`config.mk`:
```
export PLATFORM = asap7
export DESIGN_NAME = fir_sample_feeder
export DESIGN_NICKNAME = d
export VERILOG_FILES = /design/src/rtl/fir_sample_feeder.sv
export SDC_FILE = /design/constraint.sdc
export NUM_CORES = 1
export LEC_CHECK = 0
export ABC_AREA = 1
export BUFFER_PORTS_ARGS = -buffer_cell BUFx2_ASAP7_75t_R
export CORE_ASPECT_RATIO = 1.5
export CORE_UTILIZATION = 66
export CORNER = TC
export CTS_CLUSTER_SIZE = 24
export DETAILED_ROUTE_END_ITERATION = 12
export PLACE_DENSITY = 0.94
export SLEW_MARGIN = 20
export SYNTH_ARGS = -nofsm -noshare
export SYNTH_HDL_FRONTEND = slang
export SYNTH_SLANG_ARGS = --single-unit
```
`constraint.sdc`:
```
# times in ps, capacitances in fF
create_clock -name ck -period 1030 [get_ports ck]
set_clock_uncertainty 20 [all_clocks]
set_input_delay 103 -clock ck [delete_from_list [all_inputs] [get_ports ck]]
set_output_delay 103 -clock ck [all_outputs]
set_load 5 [all_outputs]
```
`src/rtl/fir_sample_feeder.sv`:
```
// fir_sample_feeder
//   Buffers signed samples from a valid/ready source in a small circular FIFO
//   and issues them one at a time to a 16-tap FIR that has no backpressure.
//   Each issue is a registered data word on fir_in plus a one-cycle pulse on
//   fir_input_ready. Consecutive pulses are at least GAP cycles apart, so the
//   FIR (busy 19 cycles per sample) never sees a sample mid-computation.
//
// Ports
//   ck               clock, all logic on the rising edge
//   rst              synchronous reset, active-high
//   s_data           signed source sample
//   s_valid          source sample valid
//   s_ready          FIFO not full; a push happens when s_valid && s_ready
//   run              issue enable; low blocks new issues (never cancels one)
//   fir_in           registered sample to the FIR, held between issues
//   fir_input_ready  registered one-cycle issue pulse
//   level            registered FIFO occupancy, 0..DEPTH
//   dbg_state_o      issue FSM state (0 = IDLE, 1 = HOLD)
//
// Handshake: the source may change s_data/s_valid freely; a sample is taken
// on a rising edge where s_valid && s_ready and rst is low. s_ready depends
// only on registered pointers, never on s_valid or on a same-cycle pop.

module fir_sample_feeder #(
   parameter int WIDTH = 16,
   parameter int DEPTH = 8,
   parameter int GAP   = 20
) (
   input  logic                       ck,
   input  logic                       rst,
   input  logic signed [WIDTH-1:0]    s_data,
   input  logic                       s_valid,
   output logic                       s_ready,
   input  logic                       run,
   output logic signed [WIDTH-1:0]    fir_in,
   output logic                       fir_input_ready,
   output logic [$clog2(DEPTH):0]     level,
   output logic                       dbg_state_o
);

   localparam int AW = $clog2(DEPTH);   // address bits
   localparam int PW = AW + 1;          // pointer bits, MSB is the lap bit
   localparam int CW = $clog2(GAP);     // holds GAP-1

   typedef enum logic {IDLE = 1'b0, HOLD = 1'b1} state_t;

   state_t                   state_q, state_d;
   logic [CW-1:0]            cnt_q, cnt_d;
   logic [PW-1:0]            wptr_q, wptr_d;
   logic [PW-1:0]            rptr_q, rptr_d;
   logic [PW-1:0]            level_q, level_d;
   logic signed [WIDTH-1:0]  fir_in_q, fir_in_d;
   logic                     pulse_q, pulse_d;
   logic [WIDTH-1:0]         mem_q [DEPTH];

   logic full, empty, push, pop;

   // Same address on different laps means the writer is a full lap ahead.
   assign full  = (wptr_q[AW] != rptr_q[AW]) && (wptr_q[AW-1:0] == rptr_q[AW-1:0]);
   assign empty = (wptr_q == rptr_q);
   assign push  = s_valid && !full;

   assign s_ready         = !full;
   assign fir_in          = fir_in_q;
   assign fir_input_ready = pulse_q;
   assign level           = level_q;
   assign dbg_state_o     = state_q;

   always_comb begin
      state_d  = state_q;
      cnt_d    = cnt_q;
      fir_in_d = fir_in_q;
      pulse_d  = 1'b0;
      pop      = 1'b0;
      case (state_q)
         IDLE: begin
            if (run && !empty) begin
               pop      = 1'b1;
               fir_in_d = mem_q[rptr_q[AW-1:0]];
               pulse_d  = 1'b1;
               cnt_d    = CW'(GAP - 1);
               state_d  = HOLD;
            end
         end
         HOLD: begin
            // GAP-1 HOLD edges follow the issue edge, so the next issue edge
            // lands exactly GAP edges after this one.
            cnt_d = cnt_q - 1'b1;
            if (cnt_q <= CW'(1)) begin
               cnt_d   = '0;
               state_d = IDLE;
            end
         end
         default: state_d = IDLE;
      endcase
      wptr_d  = wptr_q + PW'(push);
      rptr_d  = rptr_q + PW'(pop);
      level_d = level_q + PW'(push) - PW'(pop);
   end

   always_ff @(posedge ck) begin
      if (rst) begin
         state_q  <= IDLE;
         cnt_q    <= '0;
         wptr_q   <= '0;
         rptr_q   <= '0;
         level_q  <= '0;
         fir_in_q <= '0;
         pulse_q  <= 1'b0;
      end else begin
         state_q  <= state_d;
         cnt_q    <= cnt_d;
         wptr_q   <= wptr_d;
         rptr_q   <= rptr_d;
         level_q  <= level_d;
         fir_in_q <= fir_in_d;
         pulse_q  <= pulse_d;
      end
   end

   // Storage needs no reset; pointers define what is valid.
   always_ff @(posedge ck) begin
      if (!rst && push) begin
         mem_q[wptr_q[AW-1:0]] <= s_data;
      end
   end

   // Parameter sanity: the FIR needs 19 busy cycles, and the pointer scheme
   // needs a power-of-two depth.
   always_ff @(posedge ck) begin
      if (!rst) begin
         assert (GAP >= 19 && DEPTH >= 2 && (DEPTH & (DEPTH - 1)) == 0);
      end
   end

endmodule
```
==> summary.md, run 1 <==
| Metric | Value |
|---|---|
| CP max-delay cell | `DFFHQNx1` |
| Main synth FF type | `DFFHQNx1` |
| PostCTS Resize Cnt | `0` |
| # H-tree levels | `4` |
| Peak fanout along the critical path | `21` |
| Buf/Inv on CP | `2` |
| CTS tree | `built` |
| CP Cell Sequence | `XNOR2x1 > NAND2x1 > INVx1 > NAND2x2 > BUFx2` |
| Tot GR Track Use | `0.107` |
| Crit Path Class | `reg2out` |
| CP Launch Point | `rptr_q[2]` |
| Die W | `12.6 µm` |
| Post-Route Setup TNS | `0 ps` |
| Synthesized Nets | `907` |
| Area of the core | `165 µm²` |
| Status | `completed` |
| ANT cells | `0` |
| Net Sw Power | `0.000165 W` |
| CP Launch Type | `flop` |
| Simple-gate area share of the yosys netlist | `0.170` |
| CTS Buf Count | `17` |
| Max Slew Vio Count | `0` |
| Xor and xnor area share after synthesis | `0.0206` |
| Fmax | `2.09 GHz` |
| Clock transition at path regs | `17 ps` |
| First-pass GRT wire length | `3210 µm` |
| Setup crit end | `s_ready` |
| Area leader, netlist | `DFFHQNx1` |
| Gate power share | `0.253` |
| Leakage Power | `106 nW` |
| Die area | `225 µm²` |
| # Max-Cap Violations | `0` |
| Sequential cell area fraction in the yosys report | `0.429` |
| Port buffer count | `42` |
| Final Wtd Congestion | `0.533` |
| Largest net degree at the start of global routing | `73` |
| Max-Slew Margin vs Limit | `0.302` |
| Detailed Route Iter0 Violations | `122` |
| Design Area, Final | `118 µm²` |
| Reg power frac | `0.452` |
| Share of the synthesized area in the top cell type | `0.429` |
| Internal | `0.000404 W` |
| WP data arrival | `356 ps` |
| Synthesized-area fraction occupied by adder cells | `0.00184` |
| Clk buf depth | `2` |
| Clock Power Share | `0.296` |
| Final global-route overflow total | `0` |
| RR Startpoint | `rptr_q[2]` |
| Hold Crit Class | `in2reg` |
| Capture point of the worst reg-to-reg path | `level[2]` |
| CTS root buf | `BUFx4` |
| Mean Syn Cell Area | `0.125 µm²` |
| Largest family of logic cells by synthesized area | `compound AO/OA/AOI/OAI gates` |
| Actual slew at the worst max-slew pin | `223 ps` |
| Compound-Gate Fraction of Synth Area | `0.294` |
| Seq cells post-synth | `163` |
| Post-layout min period | `479 ps` |
| Fin crit share | `0.465` |
| Nets | `913` |
| Worst stage delay on the critical path | `135 ps` |
| RSZ-0062 raised after global routing | `false` |
| Worst skew pair latency | `87 ps` |
| Clock Sinks | `163` |
| Row cnt | `58` |
| Total wire length | `1910 µm` |
| I/O Pins | `43` |
| Final hold viol count | `0` |
| Cell count along the critical path | `5` |
| Share of layout cells above drive strength 1 | `0.238` |
| Vias per inst | `7.05` |
| DRC violations left | `0` |
| CP Data Required Time | `907 ps` |
| Synth cell types | `26` |
| ANT nets after route | `0` |
| Area grow syn2layout | `6.56%` |
| HPWL after detailed placement | `1180 µm` |
| Critical path capture point type | `output port` |
| Drt first pass iters | `4` |
| FFs w/ async S/R, synth | `0` |
| Final core utilization | `0.717` |
| Vias in the first global route | `6,874` |
| Setup Fix Bufs, Post-CTS | `0` |
| Mapped Area | `111 µm²` |
| Worst path top cell family by delay | `flip-flops` |
| PwrDens | `4810 mW/mm²` |
| Hold_buf cts | `0` |
| Top post-synthesis cells by area | `DFFHQNx1 (43%), AO21x1 (14%), OA21x2 (10%)` |
| Post-DR wirelength/cell | `1.87 µm` |
| Initial Util | `0.673` |
| DR vias | `7,203` |
| Syn. warnings | `1` |
| Top cells by count, synth | `AO21x1 (180), DFFHQNx1 (163), NAND2x1 (116)` |
| Post-Syn Instances | `886` |
| Post-DP Area | `113 µm²` |
| Register-to-register setup slack | `551 ps` |
| Die Y | `17.9 µm` |
| Maximum VDD drop | `2.65 mV` |
| Most frequent cell after synthesis | `AO21x1` |
| Final setup viols | `0` |
| Reg2Reg Depth | `10` |
| Switch share | `0.289` |
-- worst min-delay path by stage --
stage                         from        to  slack (ps)  depth (start not counted)
after floorplan           cnt_q[1]  cnt_q[1]          33                          1
after global placement    cnt_q[1]  cnt_q[1]          35                          1
after detailed placement  cnt_q[1]  cnt_q[1]          36                          1
after CTS                      rst  cnt_q[4]          25                          2
after global routing           rst  cnt_q[4]          25                          2
final                          rst  cnt_q[4]          26                          2
-- cells by family (layout without fill, tap and decap cells) --
group,after synthesis,count (layout)
AO/OA/AOI/OAI,338,338
XOR/XNOR,14,14
adder cells (fa/ha/maj),1,1
buffers and inverters,163,182
flip-flops,163,163
AND/OR/NAND/NOR,207,207
-- final cells by class --
cell class                      instances  area (µm²)
Multi-Input combinational cell        560        53.9
Sequential cell                       163        47.5
Clock inverter                          9       0.787
Clock buffer                           23        4.52
Timing Repair Buffer                   47        3.50
Tap cell                              116        3.38
Fill cell                             763        46.7
Inverter                              103        4.53
-- flip-flops by register name, indices dropped and copies added (netlist names) --
signal,cells
fir_in,16
mem_q,128
dbg_state_o,1
level,4
wptr_q,4
fir_input_ready,1
rptr_q,4
cnt_q,5
-- layer usage --
layer / wire length, µm / vias up / track usage
M3: 1010 / 386 / 0.234
M6: 0 / 0 / 0
M2: 680 / 3898 / 0.231
M4: 185 / 46 / 0.0237
M7: 0 / - / 0
M1: - / 2873 / -
M5: 39 / 0 / 0.0277
-- cells in the final DEF, fill, tap and decap left out, types with 2 or more instances in the layout --
| master | instances |
|---|---|
| AO21x1 | 180 |
| DFFHQNx1 | 162 |
| NAND2x1 | 116 |
| OA21x2 | 111 |
| INVx1 | 102 |
| NOR2x1 | 62 |
| BUFx2 | 43 |
| OAI21x1 | 39 |
| BUFx10 | 18 |
| AND3x1 | 14 |
| XOR2x2 | 10 |
| NAND2x2 | 7 |
| INVx3 | 6 |
| AOI21x1 | 5 |
| BUFx3 | 5 |
| XNOR2x1 | 3 |
| INVx5 | 3 |
| AND2x2 | 2 |
| AO22x1 | 2 |
| NAND3x1 | 2 |
| BUFx4f | 2 |
-- through the flow --
stage / setup WS, ps / power (W) / hold slack (ps) / instances
after global routing: 532 / 0.000583 / 24.7 / 1021
after detailed placement: 541 / 0.000406 / 35.9 / 989
after global placement: 546 / 0.000404 / 35.4 / 989
after floorplan: 668 / 0.000389 / 33.3 / 886
final: 551 / 0.000569 / 26.0 / 1021
after CTS: 551 / 0.000569 / 25.4 / 1021
-- worst register-to-register path, stage by stage, from the launching register on --
cell,delay (ps)
DFFHQNx1,135
XNOR2x1,54
NAND2x1,16
OAI21x1,21
NOR2x1,65
NAND2x1,40
NAND2x1,24
NAND2x1,21
FAx1,23
XOR2x2,40
NOR2x1,9
-- power by group through the flow --
| stage | combinational (W) | sequential, W | clock (W) |
|---|---|---|---|
| after global placement | 0.000141 | 0.000263 | 0 |
| after CTS | 0.000144 | 0.000257 | 0.000168 |
| after floorplan | 0.000129 | 0.000260 | 0 |
| after detailed placement | 0.000142 | 0.000263 | 0 |
| final | 0.000144 | 0.000257 | 0.000168 |
| after global routing | 0.000151 | 0.000258 | 0.000174 |
No activity file was read; power rests on OpenSTA's default activity.
==> run 2: changes to the inputs <==
ABC_AREA = 0   (was 1)
CORE_UTILIZATION = 61   (was 66)
PLACE_DENSITY = 0.88   (was 0.94)
clock period = 450 ps   (was 1030 ps; I/O delays follow)
==> run 2 against run 1 <==
  * Sequential cell count is the same
  * Non-clock buffer count grew 50
  * Clock power grew 140%
  * Wire length grew 8.2%
  * Critical path depth grew 3
  * Synthesized cell count shrank 0.45%
  * Count of clock-buffer cells in the layout grew 1
  * Sequential power grew to 2.6 times the previous value
  * Area after synthesis grew 0.93%
  * Via count grew 2.5%
  * Cell area grew 3.0%
  * Core utilization shrank 4.6 points
==> summary.md, run 2 <==
| Metric | Value |
|---|---|
| FFs w/ async S/R, synth | `0` |
| Reg2Reg Depth | `8` |
| Share of the synthesized area in the top cell type | `0.425` |
| DR vias | `7,380` |
| WP data arrival | `462 ps` |
| RR Startpoint | `wptr_q[1]` |
| Die W | `13.1 µm` |
| Hold_buf cts | `37` |
| Hold Startpoint | `run` |
| Detailed Route Iter0 Violations | `158` |
| Final core utilization | `0.671` |
| Setup Fix Bufs, Post-CTS | `0` |
| Mapped Area | `112 µm²` |
| Post-DR wirelength/cell | `1.96 µm` |
| Setup crit end | `level[2]` |
| Clock Power Share | `0.277` |
| Fmax | `2.47 GHz` |
| Pre-CTS setup slack | `46.1 ps` |
| Mean Syn Cell Area | `0.127 µm²` |
| Final worst setup slack | `45.7 ps` |
| Switch share | `0.284` |
| CTS root buf | `BUFx4` |
| Maximum VDD drop | `6.29 mV` |
| M3 WL | `1100 µm` |
| Register-to-register setup slack | `46 ps` |
| Capture point of the worst reg-to-reg path | `level[2]` |
| Internal | `0.00103 W` |
| CTS tree | `built` |
| Status | `completed` |
| Main synth FF type | `DFFHQNx1` |
| Share of layout cells above drive strength 1 | `0.277` |
| Port buffer count | `42` |
| Design Area, Final | `122 µm²` |
| # Max-Cap Violations | `0` |
| Die area | `243 µm²` |
| Seq cells post-synth | `163` |
| Clk buf depth | `2` |
| Hold Crit Class | `in2reg` |
| Vias in the first global route | `6,963` |
| CP Launch Point | `wptr_q[1]` |
| RSZ-0062 raised after global routing | `false` |
| Max reg flops | `128` |
| Total wire length | `2070 µm` |
| I/O Pins | `43` |
| Synthesized Nets | `903` |
| # H-tree levels | `4` |
| Synth cell types | `33` |
| Final setup viols | `0` |
| Clock Sinks | `163` |
| Area leader, netlist | `DFFHQNx1` |
| Actual slew at the worst max-slew pin | `227 ps` |
| Drt first pass iters | `4` |
| Final hold viol count | `0` |
| CP Data Required Time | `508 ps` |
| Row cnt | `61` |
| Final Wtd Congestion | `0.540` |
| Most frequent cell after synthesis | `DFFHQNx1` |
| Worst skew pair latency | `85 ps` |
| Max Slew Vio Count | `0` |
| Crit Path Class | `reg2reg` |
| Gate power share | `0.263` |
| PwrDens | `11,800 mW/mm²` |
| Max-Slew Margin vs Limit | `0.291` |
| Top cells by count, synth | `DFFHQNx1 (163), AO21x1 (133), NOR2x1 (117)` |
| Nets | `941` |
| DR WL M4 | `192 µm` |
| CTS Buf Count | `17` |
| Critical path capture point type | `flop` |
| Post-Syn Instances | `882` |
| Post-Route Setup TNS | `0 ps` |
| Initial Util | `0.617` |
| Post-DP Area | `113 µm²` |
| HPWL after detailed placement | `1270 µm` |
| Top post-synthesis cells by area | `DFFHQNx1 (42%), AO21x1 (10%), NOR2x1 (9.1%)` |
| Most frequent cells in the layout | `DFFHQNx1 (162), AO21x1 (133), NOR2x1 (117)` |
| Fillers | `856` |
| Vias per inst | `7.00` |
| Worst Hold Depth | `4` |
| ANT nets after route | `0` |
| PostCTS Resize Cnt | `0` |
| Reg power frac | `0.460` |
| Leakage Power | `106 nW` |
| Largest net degree at the start of global routing | `68` |
| Final global-route overflow total | `0` |
| Clock transition at path regs | `17 ps` |
| DRC violations left | `0` |
| Net Sw Power | `0.000409 W` |
| Area of the core | `181 µm²` |
| ANT cells | `0` |
| Commonest non-fill, non-tap cell in the layout | `DFFHQNx1` |
| CP Launch Type | `flop` |
| Die Y | `18.6 µm` |
| Hold slack | `7.40 ps` |
| Post-layout min period | `404 ps` |
| Sequential cell area fraction in the yosys report | `0.425` |
| Tot GR Track Use | `0.106` |
| First-pass GRT wire length | `3300 µm` |
| Peak fanout along the critical path | `8` |
| Area grow syn2layout | `8.73%` |
| Syn. warnings | `1` |
| M2 WL | `736 µm` |
| Fin crit share | `0.898` |
## run 2: cell count changes after synthesis, sizes merged, moves of 6 or more
cell	delta
OA21	-106
AND2	+10
OA211	+85
AND4	+6
BUF	+18
NOR2	+54
XNOR2	+7
OR3	+34
AO21	-48
OAI21	-21
NAND2	-40
## run 2: metrics by stage
stage / std cells / total power, W
after floorplan: 882 / 0.00100
after global placement: 986 / 0.00104
after detailed placement: 986 / 0.00104
after CTS: 1055 / 0.00144
after global routing: 1055 / 0.00147
final: 1055 / 0.00144
## run 2: layout make-up
type / instances / area (µm²) / share of cell area
multi-input combinational: 540 / 53.0 / 0.435
sequential: 163 / 47.6 / 0.391
timing repair buffer: 97 / 7.63 / 0.0626
clock buffer: 24 / 4.83 / 0.0397
inverter: 101 / 4.45 / 0.0365
tap: 122 / 3.56 / 0.0292
clock inverter: 8 / 0.729 / 0.00599
## run 2: worst min path at each step
stage                            endpoint  slack, ps
after floorplan              mem_q[4][10]         31
after global placement        mem_q[4][1]         32
after detailed placement      mem_q[4][1]         33
after CTS                       wptr_q[0]          5
after global routing          mem_q[5][5]          5
final                     fir_input_ready          7
## run 2: power groups by stage
stage / combinational, W / clock (W) / sequential, W
3_3_place_gp: 0.000363 / 0 / 0.000673
4_1_cts: 0.000377 / 0.000399 / 0.000661
3_5_place_dp: 0.000368 / 0 / 0.000674
6_report: 0.000379 / 0.000399 / 0.000661
2_1_floorplan: 0.000338 / 0 / 0.000665
5_1_grt: 0.000396 / 0.000412 / 0.000666
## run 2: critical path, cell delays in order (launching register included)
cell and delay [ps]:
DFFHQNx1 83, XOR2x2 49, OR4x2 58, OA211x2 54, OAI21x1 22, FAx1 23, XNOR2x2 34, XNOR2x2 34
AND2x2 19
## run 2: metal layers
layer,global-route usage,part of all wire,up-vias
M7,0,0,-
M6,0,0,0
M5,0.0262,0.020,0
M4,0.0259,0.093,35
M3,0.232,0.53,398
M2,0.229,0.36,3985
M1,-,-,2962
## run 2: cells by family (layout without fill, tap and decap cells)
group,after synthesis,count (layout),synth area share
and+or+nand+nor,277,277,0.225
AOI/OAI and AO/OA,245,245,0.222
buffers and inverters,179,230,0.102
DFF,163,163,0.425
xor gates and xnor gates,17,17,0.0247
adders and majority gates,1,1,0.00182
==> run 3: changes to the inputs <==
CORE_UTILIZATION = 27   (was 61)
PLACE_DENSITY = 0.51   (was 0.88)
TNS_END_PERCENT = 100   (was not set)
==> run 3 against run 2 <==
  * Combinational power hardly changed
  * Sequential share of layout area is 1.8 points lower
  * First-iteration DRC count is 9.5% lower
==> summary.md, run 3 (synthesized netlist as in run 2, its figures left out) <==
| Metric | Value |
|---|---|
| Vias in the first global route | `6,766` |
| RR Startpoint | `rptr_q[1]` |
| Reg2Reg Depth | `7` |
| Internal | `0.00110 W` |
| Setup Fix Bufs, Post-CTS | `0` |
| Port buffer count | `42` |
| Vias per inst | `6.48` |
| Peak fanout along the critical path | `61` |
| Clock Power Share | `0.333` |
| Post-layout min period | `413 ps` |
| I/O Pins | `43` |
| DR vias | `7,249` |
| ANT cells | `0` |
| Nets | `942` |
| Tot GR Track Use | `0.0579` |
| Area of the core | `412 µm²` |
| Gate power share | `0.244` |
| RSZ-0062 raised after global routing | `false` |
| Hold_buf cts | `36` |
| Commonest non-fill, non-tap cell in the layout | `DFFHQNx1` |
| CTS tree | `built` |
| Most frequent cells in the layout | `DFFHQNx1 (162), AO21x1 (133), NOR2x1 (117)` |
| Max-Slew Margin vs Limit | `0.489` |
| Final setup viols | `0` |
| CTS root buf | `BUFx8` |
| Max Slew Vio Count | `0` |
| Leakage Power | `112 nW` |
| Worst stage delay on the critical path | `76 ps` |
| Crit Path Class | `reg2reg` |
| Final worst setup slack | `36.9 ps` |
| Row cnt | `92` |
| Die Y | `26.9 µm` |
| Max reg flops | `128` |
| Worst Hold Depth | `4` |
| CP max-delay cell | `DFFHQNx3` |
| Clock Sinks | `163` |
| Fmax | `2.42 GHz` |
| Register-to-register setup slack | `37 ps` |
| CP Cell Sequence | `BUFx6f > BUFx24 > BUFx24 > OA211x2 > OR3x1 > AO21x1 > OA211x2` |
| Largest net degree at the start of global routing | `132` |
| Reg power frac | `0.423` |
| HPWL after detailed placement | `1390 µm` |
| Final Wtd Congestion | `0.517` |
| Switch share | `0.294` |
| Share of layout cells above drive strength 1 | `0.277` |
| CP Launch Point | `rptr_q[1]` |
| Worst skew pair latency | `82 ps` |
| Net Sw Power | `0.000458 W` |
| DRC violations left | `0` |
| Detailed Route Iter0 Violations | `143` |
| Hold EP | `cnt_q[0]` |
| Pre-CTS setup slack | `55.6 ps` |
| PwrDens | `12,200 mW/mm²` |
| Area grow syn2layout | `14.1%` |
| Hold Startpoint | `rst` |
| Status | `completed` |
| Maximum VDD drop | `6.12 mV` |
| ANT nets after route | `0` |
| CTS Buf Count | `17` |
| CP Launch Type | `flop` |
| Actual slew at the worst max-slew pin | `164 ps` |
| Die W | `18.6 µm` |
| First-pass GRT wire length | `3640 µm` |
| Die area | `502 µm²` |
| PostCTS Resize Cnt | `0` |
| Hold Crit Class | `in2reg` |
| Capture point of the worst reg-to-reg path | `fir_in[10]` |
| Fin crit share | `0.918` |
| WP data arrival | `465 ps` |
| Initial Util | `0.272` |
| Final hold viol count | `0` |
| Clock transition at path regs | `15 ps` |
| Post-DR wirelength/cell | `2.09 µm` |
| # Max-Cap Violations | `0` |
| CP Data Required Time | `502 ps` |
| Fillers | `1,892` |
| Drt first pass iters | `4` |
| Critical path capture point type | `flop` |
| Total wire length | `2330 µm` |
| Final global-route overflow total | `0` |
| Clk buf depth | `2` |
| Post-Route Setup TNS | `0 ps` |
| # H-tree levels | `4` |
run 3: cell types whose count changed in the layout (fill, tap and decap cells not counted):
cell          change
BUFx24            +1
BUFx2             -2
BUFx4             -1
BUFx8             +1
INVx8             +1
CKINVDCx8         +1
BUFx3             -2
INVx3             -3
BUFx10           -16
BUFx4f            -1
CKINVDCx6p67      +3
BUFx16f          +16
CKINVDCx5p33      +3
run 3: metrics by stage:
step	cell area, µm²	power [W]	hold slack, ps	cells	util
3_5_place_dp	115	0.00105	32.5	1047	0.280
4_1_cts	127	0.00157	0.416	1115	0.308
5_1_grt	128	0.00161	5.92	1118	0.310
3_3_place_gp	115	0.00105	32.3	1047	0.280
2_1_floorplan	112	0.00100	30.9	882	-
6_report	128	0.00156	3.92	1118	0.310
run 3: per-layer routing:
metal | up-vias | wire [µm] | global-route usage
M7 | - | 0 | 0
M5 | 0 | 28 | 0.0114
M2 | 4005 | 1040 | 0.138
M3 | 259 | 1110 | 0.115
M4 | 20 | 150 | 0.0177
M1 | 2965 | - | -
M6 | 0 | 0 | 0
run 3: worst max-delay path, delay by kind of cell, from the launching register on:
family	cells	cell delay (ps)
AO/OA/AOI/OAI	3	112
buffers and inverters	3	110
flip-flops	1	76
AND/OR/NAND/NOR	1	30
run 3: power groups by stage:
| stage | Clock, W | Combinational (W) | Sequential, W |
|---|---|---|---|
| floorplan | 0 | 0.000338 | 0.000665 |
| global placement | 0 | 0.000372 | 0.000673 |
| detailed placement | 0 | 0.000372 | 0.000673 |
| CTS | 0.000525 | 0.000380 | 0.000660 |
| global route | 0.000539 | 0.000403 | 0.000665 |
| finish | 0.000520 | 0.000381 | 0.000659 |
run 3: cell type report:
type                       instances  area [µm²]  area share
sequential                       163        47.6       0.372
clock buffer                      19        5.86      0.0459
clock inverter                    13        2.99      0.0234
tap                              184        5.37      0.0420
timing repair buffer              98        8.53      0.0668
multi-input combinational        540        53.0       0.415
inverter                         101        4.45      0.0348
run 3: worst max-delay path by stage:
stage / endpoint / slack (ps) / cells after the start
detailed placement: level[2] / 56 / 8
finish: fir_in[10] / 37 / 7
floorplan: level[2] / 76 / 10
global route: level[2] / 49 / 9
global placement: level[2] / 56 / 8
CTS: level[2] / 59 / 8
